$ cat src/rtl/mem_arb_pkg.sv
// Shared types and constants for the memory-port arbiter.
// Holds the FSM state encoding, requester ids and line-offset sizing helpers.
package mem_arb_pkg;

   typedef enum logic [1:0] {IDLE, BUSY, DONE} state_e;

   localparam logic REQ_I = 1'b0;
   localparam logic REQ_D = 1'b1;

   localparam int unsigned DEF_ADDR_W      = 32;
   localparam int unsigned DEF_LINE_W      = 256;
   localparam int unsigned DEF_TIMEOUT_CYC = 1023;

   function automatic int unsigned offset_w(input int unsigned line_w);
      return $clog2(line_w / 8);
   endfunction

   // A disabled watchdog still needs a one-bit counter to keep widths legal.
   function automatic int unsigned cnt_w(input int unsigned timeout_cyc);
      int unsigned w;
      w = $clog2(timeout_cyc + 1);
      return (w < 1) ? 1 : w;
   endfunction

   localparam int unsigned OFFSET_W = offset_w(DEF_LINE_W);

endpackage

$ cat src/rtl/rr_pick2.sv
// Two-way round-robin pick: a lone request wins, a tie goes to the requester
// that did not win last time.
module rr_pick2
   import mem_arb_pkg::*;
(
   input  logic [1:0] req,
   input  logic       last_grant,
   output logic       grant_id,
   output logic       grant_valid
);

   always_comb begin
      grant_valid = |req;
      grant_id    = REQ_I;
      if (&req) begin
         grant_id = ~last_grant;
      end else if (req[REQ_D]) begin
         grant_id = REQ_D;
      end
   end

endmodule

$ cat src/rtl/mem_port_arbiter.sv
// Shares one line-wide memory port between the icache refill path and the dcache,
// running one latched transaction at a time with an optional watchdog.
module mem_port_arbiter
   import mem_arb_pkg::*;
#(
   parameter int unsigned ADDR_W      = DEF_ADDR_W,
   parameter int unsigned LINE_W      = DEF_LINE_W,
   parameter int unsigned TIMEOUT_CYC = DEF_TIMEOUT_CYC
) (
   input  logic              clk_i,
   input  logic              rst_i,
   input  logic              i_req_i,
   input  logic [ADDR_W-1:0] i_addr_i,
   output logic              i_ack_o,
   output logic [LINE_W-1:0] i_data_o,
   input  logic              d_req_i,
   input  logic              d_write_i,
   input  logic [ADDR_W-1:0] d_addr_i,
   input  logic [LINE_W-1:0] d_data_i,
   output logic              d_ack_o,
   output logic [LINE_W-1:0] d_data_o,
   output logic              mem_enable_o,
   output logic              mem_write_o,
   output logic [ADDR_W-1:0] mem_addr_o,
   output logic [LINE_W-1:0] mem_data_o,
   input  logic [LINE_W-1:0] mem_data_i,
   input  logic              mem_ack_i,
   output logic              err_o
);

   localparam int unsigned CNT_W = cnt_w(TIMEOUT_CYC);
   localparam logic [ADDR_W-1:0] ADDR_MASK = ~ADDR_W'((LINE_W / 8) - 1);

   state_e            state;
   logic              last_grant;
   logic              owner;
   logic [CNT_W-1:0]  cnt;
   logic [CNT_W-1:0]  cnt_nxt;
   logic              timeout_hit;
   logic              grant_id;
   logic              grant_valid;
   logic [ADDR_W-1:0] grant_addr;
   logic [LINE_W-1:0] rsp_data;

   rr_pick2 u_pick (
      .req         ({d_req_i, i_req_i}),
      .last_grant  (last_grant),
      .grant_id    (grant_id),
      .grant_valid (grant_valid)
   );

   // A same-cycle ack wins over the watchdog, so rsp_data only zeroes on a true abort.
   assign cnt_nxt     = cnt + CNT_W'(1);
   assign timeout_hit = (TIMEOUT_CYC != 0) && (cnt_nxt == CNT_W'(TIMEOUT_CYC));
   assign grant_addr  = (grant_id == REQ_D) ? d_addr_i : i_addr_i;
   assign rsp_data    = mem_ack_i ? mem_data_i : '0;

   always_ff @(posedge clk_i) begin
      if (rst_i) begin
         state        <= IDLE;
         last_grant   <= REQ_I;
         owner        <= REQ_I;
         cnt          <= '0;
         mem_enable_o <= 1'b0;
         mem_write_o  <= 1'b0;
         mem_addr_o   <= '0;
         mem_data_o   <= '0;
         i_ack_o      <= 1'b0;
         d_ack_o      <= 1'b0;
         i_data_o     <= '0;
         d_data_o     <= '0;
         err_o        <= 1'b0;
      end else begin
         case (state)
            IDLE: begin
               if (grant_valid) begin
                  owner        <= grant_id;
                  last_grant   <= grant_id;
                  cnt          <= '0;
                  mem_enable_o <= 1'b1;
                  mem_addr_o   <= grant_addr & ADDR_MASK;
                  mem_write_o  <= (grant_id == REQ_D) && d_write_i;
                  mem_data_o   <= (grant_id == REQ_D) ? d_data_i : '0;
                  state        <= BUSY;
               end
            end
            BUSY: begin
               if (mem_ack_i || timeout_hit) begin
                  mem_enable_o <= 1'b0;
                  mem_write_o  <= 1'b0;
                  state        <= DONE;
                  if (!mem_ack_i) begin
                     err_o <= 1'b1;
                  end
                  if (owner == REQ_D) begin
                     d_ack_o  <= 1'b1;
                     d_data_o <= rsp_data;
                  end else begin
                     i_ack_o  <= 1'b1;
                     i_data_o <= rsp_data;
                  end
               end else begin
                  cnt <= cnt_nxt;
               end
            end
            DONE: begin
               i_ack_o <= 1'b0;
               d_ack_o <= 1'b0;
               state   <= IDLE;
            end
            default: begin
               state <= IDLE;
            end
         endcase
      end
   end

endmodule

$ cat config.mk
export PLATFORM = asap7
export DESIGN_NAME = mem_port_arbiter
export DESIGN_NICKNAME = d
export VERILOG_FILES = /design/src/rtl/mem_arb_pkg.sv /design/src/rtl/rr_pick2.sv /design/src/rtl/mem_port_arbiter.sv
export SDC_FILE = /design/constraint.sdc
export NUM_CORES = 1
export LEC_CHECK = 0
export CELL_PAD_IN_SITES_DETAIL_PLACEMENT = 1
export CELL_PAD_IN_SITES_GLOBAL_PLACEMENT = 1
export CORE_AREA = 2.5 2.5 45.3 45.5
export CORNER = TC
export CTS_BUF_LIST = BUFx4_ASAP7_75t_R BUFx8_ASAP7_75t_R
export CTS_CLUSTER_DIAMETER = 25
export DETAILED_ROUTE_END_ITERATION = 10
export DIE_AREA = 0 0 47.8 48
export DONT_BUFFER_PORTS = 1
export PLACE_DENSITY = 0.65
export SLEW_MARGIN = 0
export SYNTH_ARGS = -nofsm -noshare
export SYNTH_HDL_FRONTEND = slang
export SYNTH_SLANG_ARGS = --single-unit
$ cat constraint.sdc
# times in ps, capacitances in fF
create_clock -name clk_i -period 490 [get_ports clk_i]
set_input_delay 98 -clock clk_i [delete_from_list [all_inputs] [get_ports clk_i]]
set_output_delay 98 -clock clk_i [all_outputs]
set_load 2 [all_outputs]
# [After elaboration in Yosys (flattened, before gate mapping)]
# Cells that the tools add are included.
# W data, S select, Z words.
[classes] n_addsub=1 eq_ne=8 mux=22 bitwise=2 n_reduce_logical=16
[ops] operator="$mux W256" count=2
[ops] operator="$mux W32" count=1
[ops] operator="$reduce_and A3 Y1" count=7
[ops] operator="$mux W10" count=2
[ops] operator="$pmux W10 S2" count=1
[ops] operator="$add A10 B1 Y10 const B" count=1
[ops] operator="$eq A10 B10 Y1 const B" count=1
[ops] operator="$ne A2 B2 Y1 const B" count=5
[ops] operator="$mux W1" count=9
[ops] operator="$pmux W1 S2" count=4
[ops] operator="$reduce_and A2 Y1" count=3
[ops] operator="$mux W2" count=2
[ops] operator="$pmux W2 S2" count=1
[ops] operator="$reduce_bool A2 Y1" count=2
[ops] operator="$eq A2 B1 Y1 const B" count=1
[ops] operator="$eq A2 B2 Y1 const B" count=1
[ops] operator="$logic_not A2 Y1" count=1
[ops] operator="$not A1 Y1" count=2
[ops] operator="$reduce_or A2 Y1" count=1
[ops] operator="$logic_and A1 B1 Y1" count=1
[ops] operator="$logic_or A1 B1 Y1" count=1
[word_totals] regBits=813 inputBits=582 output_inout_bits=805 wordCells=61

# [Depth between registers and ports, before layout]
# Gate-level depths: netlist (run 1).
[depth] ltp_word=5 ltp_mapped=8 depth_no_buf=5

# [Hierarchy]
# A second synthesis (run 1) with hierarchy kept.
[hier_totals] hier_cells=4546 area_unflattened_um2=535.684
[by_module_without_submodules] module="mem_port_arbiter" instances=1 cells_each=4543 area_each_um2=535.421 seq_area_each_um2=237.071
[by_module_without_submodules] module="rr_pick2" instances=1 cells_each=3 area_each_um2=0.262 seq_area_each_um2=0.000

# [Worst setup path before layout (run 1)]
# OpenSTA, ideal clock, no wires.
[synth_path] path_type="reg-to-reg" from="register cnt[7]" to="register d_data_o[100]" t_arrival_ps=303.3 slack_ps=178.6 stages_incl_launch_ff=9 path_cell_list="DFFHQNx1 -> OR4x1 -> OR5x1 -> BUFx3 -> AOI211x1 -> BUFx6f -> BUFx6f -> OA21x2 -> NOR2x1"
[synth_between] elab_chain_cells=4
[synth_lines] element="start: declaration" line="mem_port_arbiter.sv:37" source="logic [CNT_W-1:0] cnt;"
[synth_lines] element="start signal: assignment" line="mem_port_arbiter.sv:103" source="cnt <= cnt_nxt;"
[synth_lines] element="$add A10 B1 Y10" line="mem_port_arbiter.sv:53" source="assign cnt_nxt = cnt + CNT_W'(1);"
[synth_lines] element="$eq A10 B10 Y1" line="mem_port_arbiter.sv:54" source="assign timeout_hit = (TIMEOUT_CYC != 0) && (cnt_nxt == CNT_W'(TIMEOUT_CYC));"
[synth_lines] element="$logic_or A1 B1 Y1" line="mem_port_arbiter.sv:88" source="if (mem_ack_i || timeout_hit) begin"
[synth_lines] element="$reduce_and A3 Y1 (no source line)"
[synth_lines] element="end signal: assignment" line="mem_port_arbiter.sv:97" source="d_data_o <= rsp_data;"
[synth_lines] element="end: declaration" line="mem_port_arbiter.sv:21" source="output logic [LINE_W-1:0] d_data_o,"
# Every way passes these cells.
# A chain may end at the register's enable or synchronous reset.

# [Final worst setup path (run 1)]
[layout_path] from="register cnt[7]" to="register i_data_o[113]"
[layout_between] elab_chain_cells=4
[layout_lines] element="$add A10 B1 Y10" line="mem_port_arbiter.sv:53"
[layout_lines] element="$eq A10 B10 Y1" line="mem_port_arbiter.sv:54"
[layout_lines] element="$logic_or A1 B1 Y1" line="mem_port_arbiter.sv:88"
[layout_lines] element="$reduce_and A3 Y1 (no source line)"
[layout_lines] element="end signal: assignment" line="mem_port_arbiter.sv:100" source="i_data_o <= rsp_data;"
[layout_lines] element="end: declaration" line="mem_port_arbiter.sv:15" source="output logic [LINE_W-1:0] i_data_o,"
# Every way passes these cells.

==> run_results.csv, run 1 <==
group,metric,value,unit
worst_setup_path,critPathCaptureType,"flop",
routing,ant_nets,0,
clocking,cts.sink_count,813,
clocking,clock_latency,106,ps
sta,max_slew.worst_pin.slew,271,ps
clocking,cts_tree,"built",
sta,hold_slack,15.9,ps
synth,synth_area,512,um2
floorplanning,die_w,47.8,um
synth,netlist.area_leader.share,46.3,%
grt,grt_max_degree,122,
synth,ys_types,26,
finish,syn_to_final_growth,12.4,%
sta,relSlewSlack,15.2,%
routing,vias,37600,
finish,fillers,10000,
power_and_ir_drop,power.density,7790,nW/um2
place,gp_congestion,0.623,
grt,grt_usage,10.8,%
worst_setup_path,cp_num_buf_inv,2,
clocking,htree_levels,3,
clocking,cts_buffers,103,
sta,fin_crit,419,ps
routing,firstDrtPassIters,4,
run_status,status,"completed",
worst_setup_path,critPathLaunch,"cnt[7]",
place,port_buffers,0,
clocking,cts_buffer_depth,3,
sta,maxSlewViolCount,0,
synth,synth-compound-area-share,18.2,%
finish,nNetsFinal,5149,
floorplanning,chipHeight,48,um
worst_setup_path,path_delay_family,"simple AND/OR/NAND/NOR gates",
synth,synthCells,4144,
worst_setup_path,startpoint_type,"flop",
clocking,cts_setup_buffers,0,
worst_setup_path,critical_path_class,"reg2reg",
sta,fin_tns_setup,0,ps
synth,synth_area_leader_cell,"DFFHQNx1",
worst_hold_path,hp-class,"in2reg",
worst_setup_path,max_stage_delay,76,ps
worst_setup_path,crit_chain,"OR4x1, OR5x1, AOI211x1, BUFx3, BUFx3, OA21x2, NOR2x1",
synth,synth_fa_ha_area_share,0,%
power_and_ir_drop,ir_drop,2.89,mV
worst_setup_path,slowest_stage,"OR5x1",
finish,final_cell_mix,"INVx1 (816), DFFHQNx1 (813), OA21x2 (528)",
worst_setup_path,crit_path_frequent_cell,"BUFx3",
finish,layout-drive-gt1-share,35.5,%
clocking,clk_pin_slew,14,ps
finish,antenna_cells,0,
sta,skew,9.60,ps
power_and_ir_drop,leakage,537,nW
worst_hold_path,min-delay-start,"mem_data_i[198]",
floorplanning,start_util,28.1,%
finish,mostFrequentLayoutCell,"INVx1",
sta,fmax,2.39,GHz
floorplanning,core_area,1820,um2
synth,seq_area_frac_synth,46.3,%
grt,grt_pass1_vias,34500,
synth,synth.avg_cell_area,0.123,um2
worst_setup_path,timing.rr.start,"cnt[7]",
worst_setup_path,arrival,511,ps
clocking,post_cts_resized,0,
routing,wl_m2,6.51,mm
synth,synthXorXnorAreaFrac,0,%
floorplanning,io_pins,1387,
synth,synth_seq_cells,813,
routing,drtIter0Drc,697,
routing,wl_m4,4.24,mm
worst_setup_path,critical_path_required,583,ps
routing,routed-wl-m3,8.78,mm
flow_run,cap_violations,0,
sta,hold_viol_final,0,
worst_setup_path,regToRegSetupSlack,71,ps
routing,wire_per_inst,4.31,um
synth,synthTopCellsByArea,"DFFHQNx1 (46%), OA21x2 (11%), NOR2x1 (8.8%)",
clocking,cts_hold_buf,503,
synth,yosys_warnings,1,
worst_setup_path,cp_max_fo,41,
routing,vias_per_cell,7.47,
sta,setup_violations,0,
clocking,clock_tree.root_cell,"BUFx8",
synth,synth-simple-area-share,24.1,%
place,post-dp-hpwl,17.2,mm
synth,synth_comb_area_leader,"simple AND/OR/NAND/NOR gates",
floorplanning,row_count,158,
routing,drt_wl_total,21.7,mm
sta,finalCritPeriodShare,85.5,%
floorplanning,dieArea,2290,um2
grt,grt_pass1_wl,28.3,mm
routing,drc_errors,0,
grt,grt_overflow,0,
sta,rsz0062_at_grt,"false",
[sequential cells by signal, summed over array words and instances, names as in the netlist]
register,count
mem_data_o,256
cnt,10
d_data_o,256
state,2
owner,1
mem_enable_o,1
err_o,1
mem_write_o,1
mem_addr_o,27
i_ack_o,1
i_data_o,256
d_ack_o,1
[area by class of cell]
type / instances / area, um2 / area share (%)
timing repair buffer: 592 / 47.3 / 8.22
tie: 5 / 0.219 / 0.0380
inverter: 817 / 35.8 / 6.22
clock inverter: 26 / 2.62 / 0.456
tap: 396 / 11.5 / 2.01
multi-input combinational: 2235 / 216 / 37.5
sequential: 813 / 237 / 41.2
clock buffer: 151 / 24.7 / 4.30
[per-stage QoR]
stage / area (um2) / util, % / instances / total power [W] / worst slack, ps
2_1_floorplan: 512 / - / 4148 / 0.00262 / 179
3_3_place_gp: 511 / 28.0 / 4355 / 0.00270 / 95.3
3_5_place_dp: 511 / 28.0 / 4355 / 0.00270 / 92.9
4_1_cts: 575 / 31.6 / 5035 / 0.00450 / 85.6
5_1_grt: 575 / 31.6 / 5035 / 0.00459 / 60.2
6_report: 575 / 31.6 / 5035 / 0.00448 / 71.1
[metal layers]
layer,track usage [%],vias up
M7,0,-
M3,18.8,3120
M2,18.7,20100
M6,0.0452,4
M1,-,13400
M4,10.1,914
M5,6.44,18
[path summary, 6_finish.rpt]
check,to,cells past startpoint
setup / recovery,i_data_o[113],7
hold / removal,i_data_o[198],3
setup reg to reg,i_data_o[113],7
hold reg to reg,err_o,2
[worst register-to-register path, stage by stage, from the launching register on]
cell      delay [ps]
DFFHQNx1          66
OR4x1             43
OR5x1             76
AOI211x1          28
BUFx3             38
BUFx3             71
OA21x2            73
NOR2x1            11
[cells by family (layout without fill, tap and decap cells)]
family                 count (synthesis)  after routing
other                                  1              5
AND/OR/NAND/NOR                     1404           1404
buffers and inverters               1095           1586
AO/OA/AOI/OAI                        831            831
flip-flops                           813            813
[synthesized netlist by cell type (all sizes together)]
cell type	instances
AND2	318
INV	817
OR2	4
AND4	4
AO221	1
AOI211	2
OAI21	2
BUF	278
OR5	1
AO22	256
TIELO	1
AO21	10
AOI21	4
NAND2	515
DFFHQN	813
OR3	32
AND5	3
AND3	6
NOR2	516
OA21	528
AO33	1
OA211	27
OR4	5
[where the power goes]
part	internal [W]	switching, W	leakage [nW]
sequential	0.00209	0.0000342	180
clock	0.000980	0.000754	35.5
combinational	0.000245	0.000375	322
Note: power is estimated with default switching activity, not from simulation.
==> run 2: changes to the inputs <==
clock period = 540 ps   (was 490 ps; I/O delays follow)
==> run_results.csv, run 2 (synthesis gave the netlist of run 1 again) <==
group,metric,value,unit
run_status,status,"completed",
worst_setup_path,cp_num_buf_inv,2,
clocking,clk_pin_slew,16,ps
finish,fin_area,537,um2
place,gp_congestion,0.623,
sta,skew,10.4,ps
finish,reg.largest.list,"d_data_o x256, i_data_o x256, mem_data_o x256",
clocking,clock_tree.root_cell,"BUFx8",
floorplanning,dieArea,2290,um2
worst_setup_path,worstReg2RegEnd,"d_data_o[193]",
worst_hold_path,min-delay-start,"d_data_i[11]",
sta,fmax,2.21,GHz
clocking,htree_levels,3,
sta,setup_violations,0,
grt,grt_usage,10.5,%
sta,finalCritPeriodShare,83.7,%
routing,drt_wl_total,21.0,mm
worst_setup_path,timing.rr.start,"cnt[7]",
sta,rsz0062_at_grt,"false",
worst_hold_path,hp-class,"in2reg",
power_and_ir_drop,power.density,7340,nW/um2
worst_setup_path,critical_path_required,630,ps
worst_setup_path,critPathCaptureType,"flop",
finish,regArea,237,um2
floorplanning,io_pins,1387,
place,place_ws,130,ps
grt,grt_pass1_wl,27.1,mm
flow_run,cap_violations,0,
routing,firstDrtPassIters,4,
power_and_ir_drop,ir_drop,2.20,mV
worst_setup_path,critical_path_class,"reg2reg",
finish,layout-drive-gt1-share,27.5,%
worst_setup_path,slowest_stage,"OR5x1",
clocking,cts_tree,"built",
worst_setup_path,path_delay_family,"simple AND/OR/NAND/NOR gates",
floorplanning,start_util,28.1,%
clocking,cts_setup_buffers,0,
routing,drc_errors,0,
finish,multiInputGateArea,216,um2
finish,antenna_cells,0,
worst_setup_path,regToRegSetupSlack,88,ps
sta,hold_viol_final,0,
finish,mostFrequentLayoutCell,"INVx1",
floorplanning,chipHeight,48,um
routing,ant_nets,0,
place,port_buffers,0,
sta,max_slew.worst_pin.slew,293,ps
place,post-dp-hpwl,17.2,mm
routing,wire_per_inst,4.65,um
worst_setup_path,worstSetupPathDepth,7,
floorplanning,core_area,1820,um2
routing,vias_per_cell,7.58,
worst_setup_path,cp_max_fo,71,
worst_setup_path,arrival,542,ps
grt,grt_max_degree,133,
clocking,cts_buffer_depth,3,
clocking,post_cts_resized,0,
finish,final_cell_mix,"INVx1 (816), DFFHQNx1 (813), OA21x2 (528)",
sta,relSlewSlack,8.39,%
place,placed_cells,4336,
clocking,clock_latency,107,ps
clocking,cts_buffers,101,
routing,vias,34300,
finish,fillers,9694,
worst_hold_path,hold_end,"mem_data_o[11]",
clocking,cts.sink_count,813,
sta,fin_crit,452,ps
power_and_ir_drop,leakage,500,nW
floorplanning,die_w,47.8,um
worst_setup_path,max_stage_delay,75,ps
grt,grt_overflow,0,
place,dpl_cell_area,509,um2
grt,grt_pass1_vias,31700,
worst_setup_path,crit_chain,"OR4x1, OR5x1, AOI211x1, BUFx6f, BUFx10, OA21x2, NOR2x1",
worst_setup_path,startpoint_type,"flop",
routing,drtIter0Drc,658,
sta,maxSlewViolCount,0,
worst_setup_path,r2r_cells,7,
finish,syn_to_final_growth,5.06,%
floorplanning,row_count,158,
finish,nNetsFinal,4643,
clocking,cts_hold_buf,16,
sta,finalWorstSetupSlack,87.9,ps
finish,fin_cells,4522,
sta,fin_tns_setup,0,ps
worst_hold_path,hold_depth,2,
run 2: layer usage:
metal	vias to the layer above	routed length [um]	global-route usage, %	share of wire, %
M2	18300	6060	17.0	29
M4	903	4470	11.4	21
M5	24	2210	6.48	10
M7	-	4	0	0.019
M1	12400	-	-	-
M6	14	48	0.192	0.23
M3	2631	8240	17.6	39
run 2: cell type report:
cell class                      count  share of cell area, %
Clock buffer                      154                   4.59
Inverter                          817                   6.66
Multi-Input combinational cell   2235                   40.2
Tap cell                          396                   2.15
Tie cell                            5                 0.0407
Sequential cell                   813                   44.1
Timing Repair Buffer               88                   1.94
Clock inverter                     14                  0.323
run 2: report_power, final:
part | switching, W | internal, W
clock network | 0.000671 | 0.000880
registers | 0.0000303 | 0.00190
logic | 0.000292 | 0.000173
run 2: how the worst max path moves through the flow:
| stage | startpoint | endpoint | slack (ps) |
|---|---|---|---|
| 5_1_grt | cnt[7] | d_data_o[202] | 65 |
| 3_3_place_gp | cnt[7] | d_data_o[153] | 135 |
| 6_report | cnt[7] | d_data_o[193] | 88 |
| 2_1_floorplan | i_req_i | mem_data_o[100] | 225 |
| 3_5_place_dp | cnt[7] | d_data_o[154] | 130 |
| 4_1_cts | cnt[7] | d_data_o[154] | 114 |
run 2: worst register-to-register path: stages (launching register included):
cell and delay [ps]:
DFFHQNx1 67, OR4x1 43, OR5x1 75, AOI211x1 33
BUFx6f 37, BUFx10 90, OA21x2 83, NOR2x1 10
run 2: stage by stage:
| step | utilization [%] | hold slack [ps] | total power (W) |
|---|---|---|---|
| floorplan | - | 64.8 | 0.00238 |
| global placement | 27.9 | 67.1 | 0.00245 |
| detailed placement | 27.9 | 68.5 | 0.00245 |
| CTS | 29.4 | 0.361 | 0.00397 |
| global route | 29.5 | 3.08 | 0.00405 |
| finish | 29.5 | 18.9 | 0.00395 |
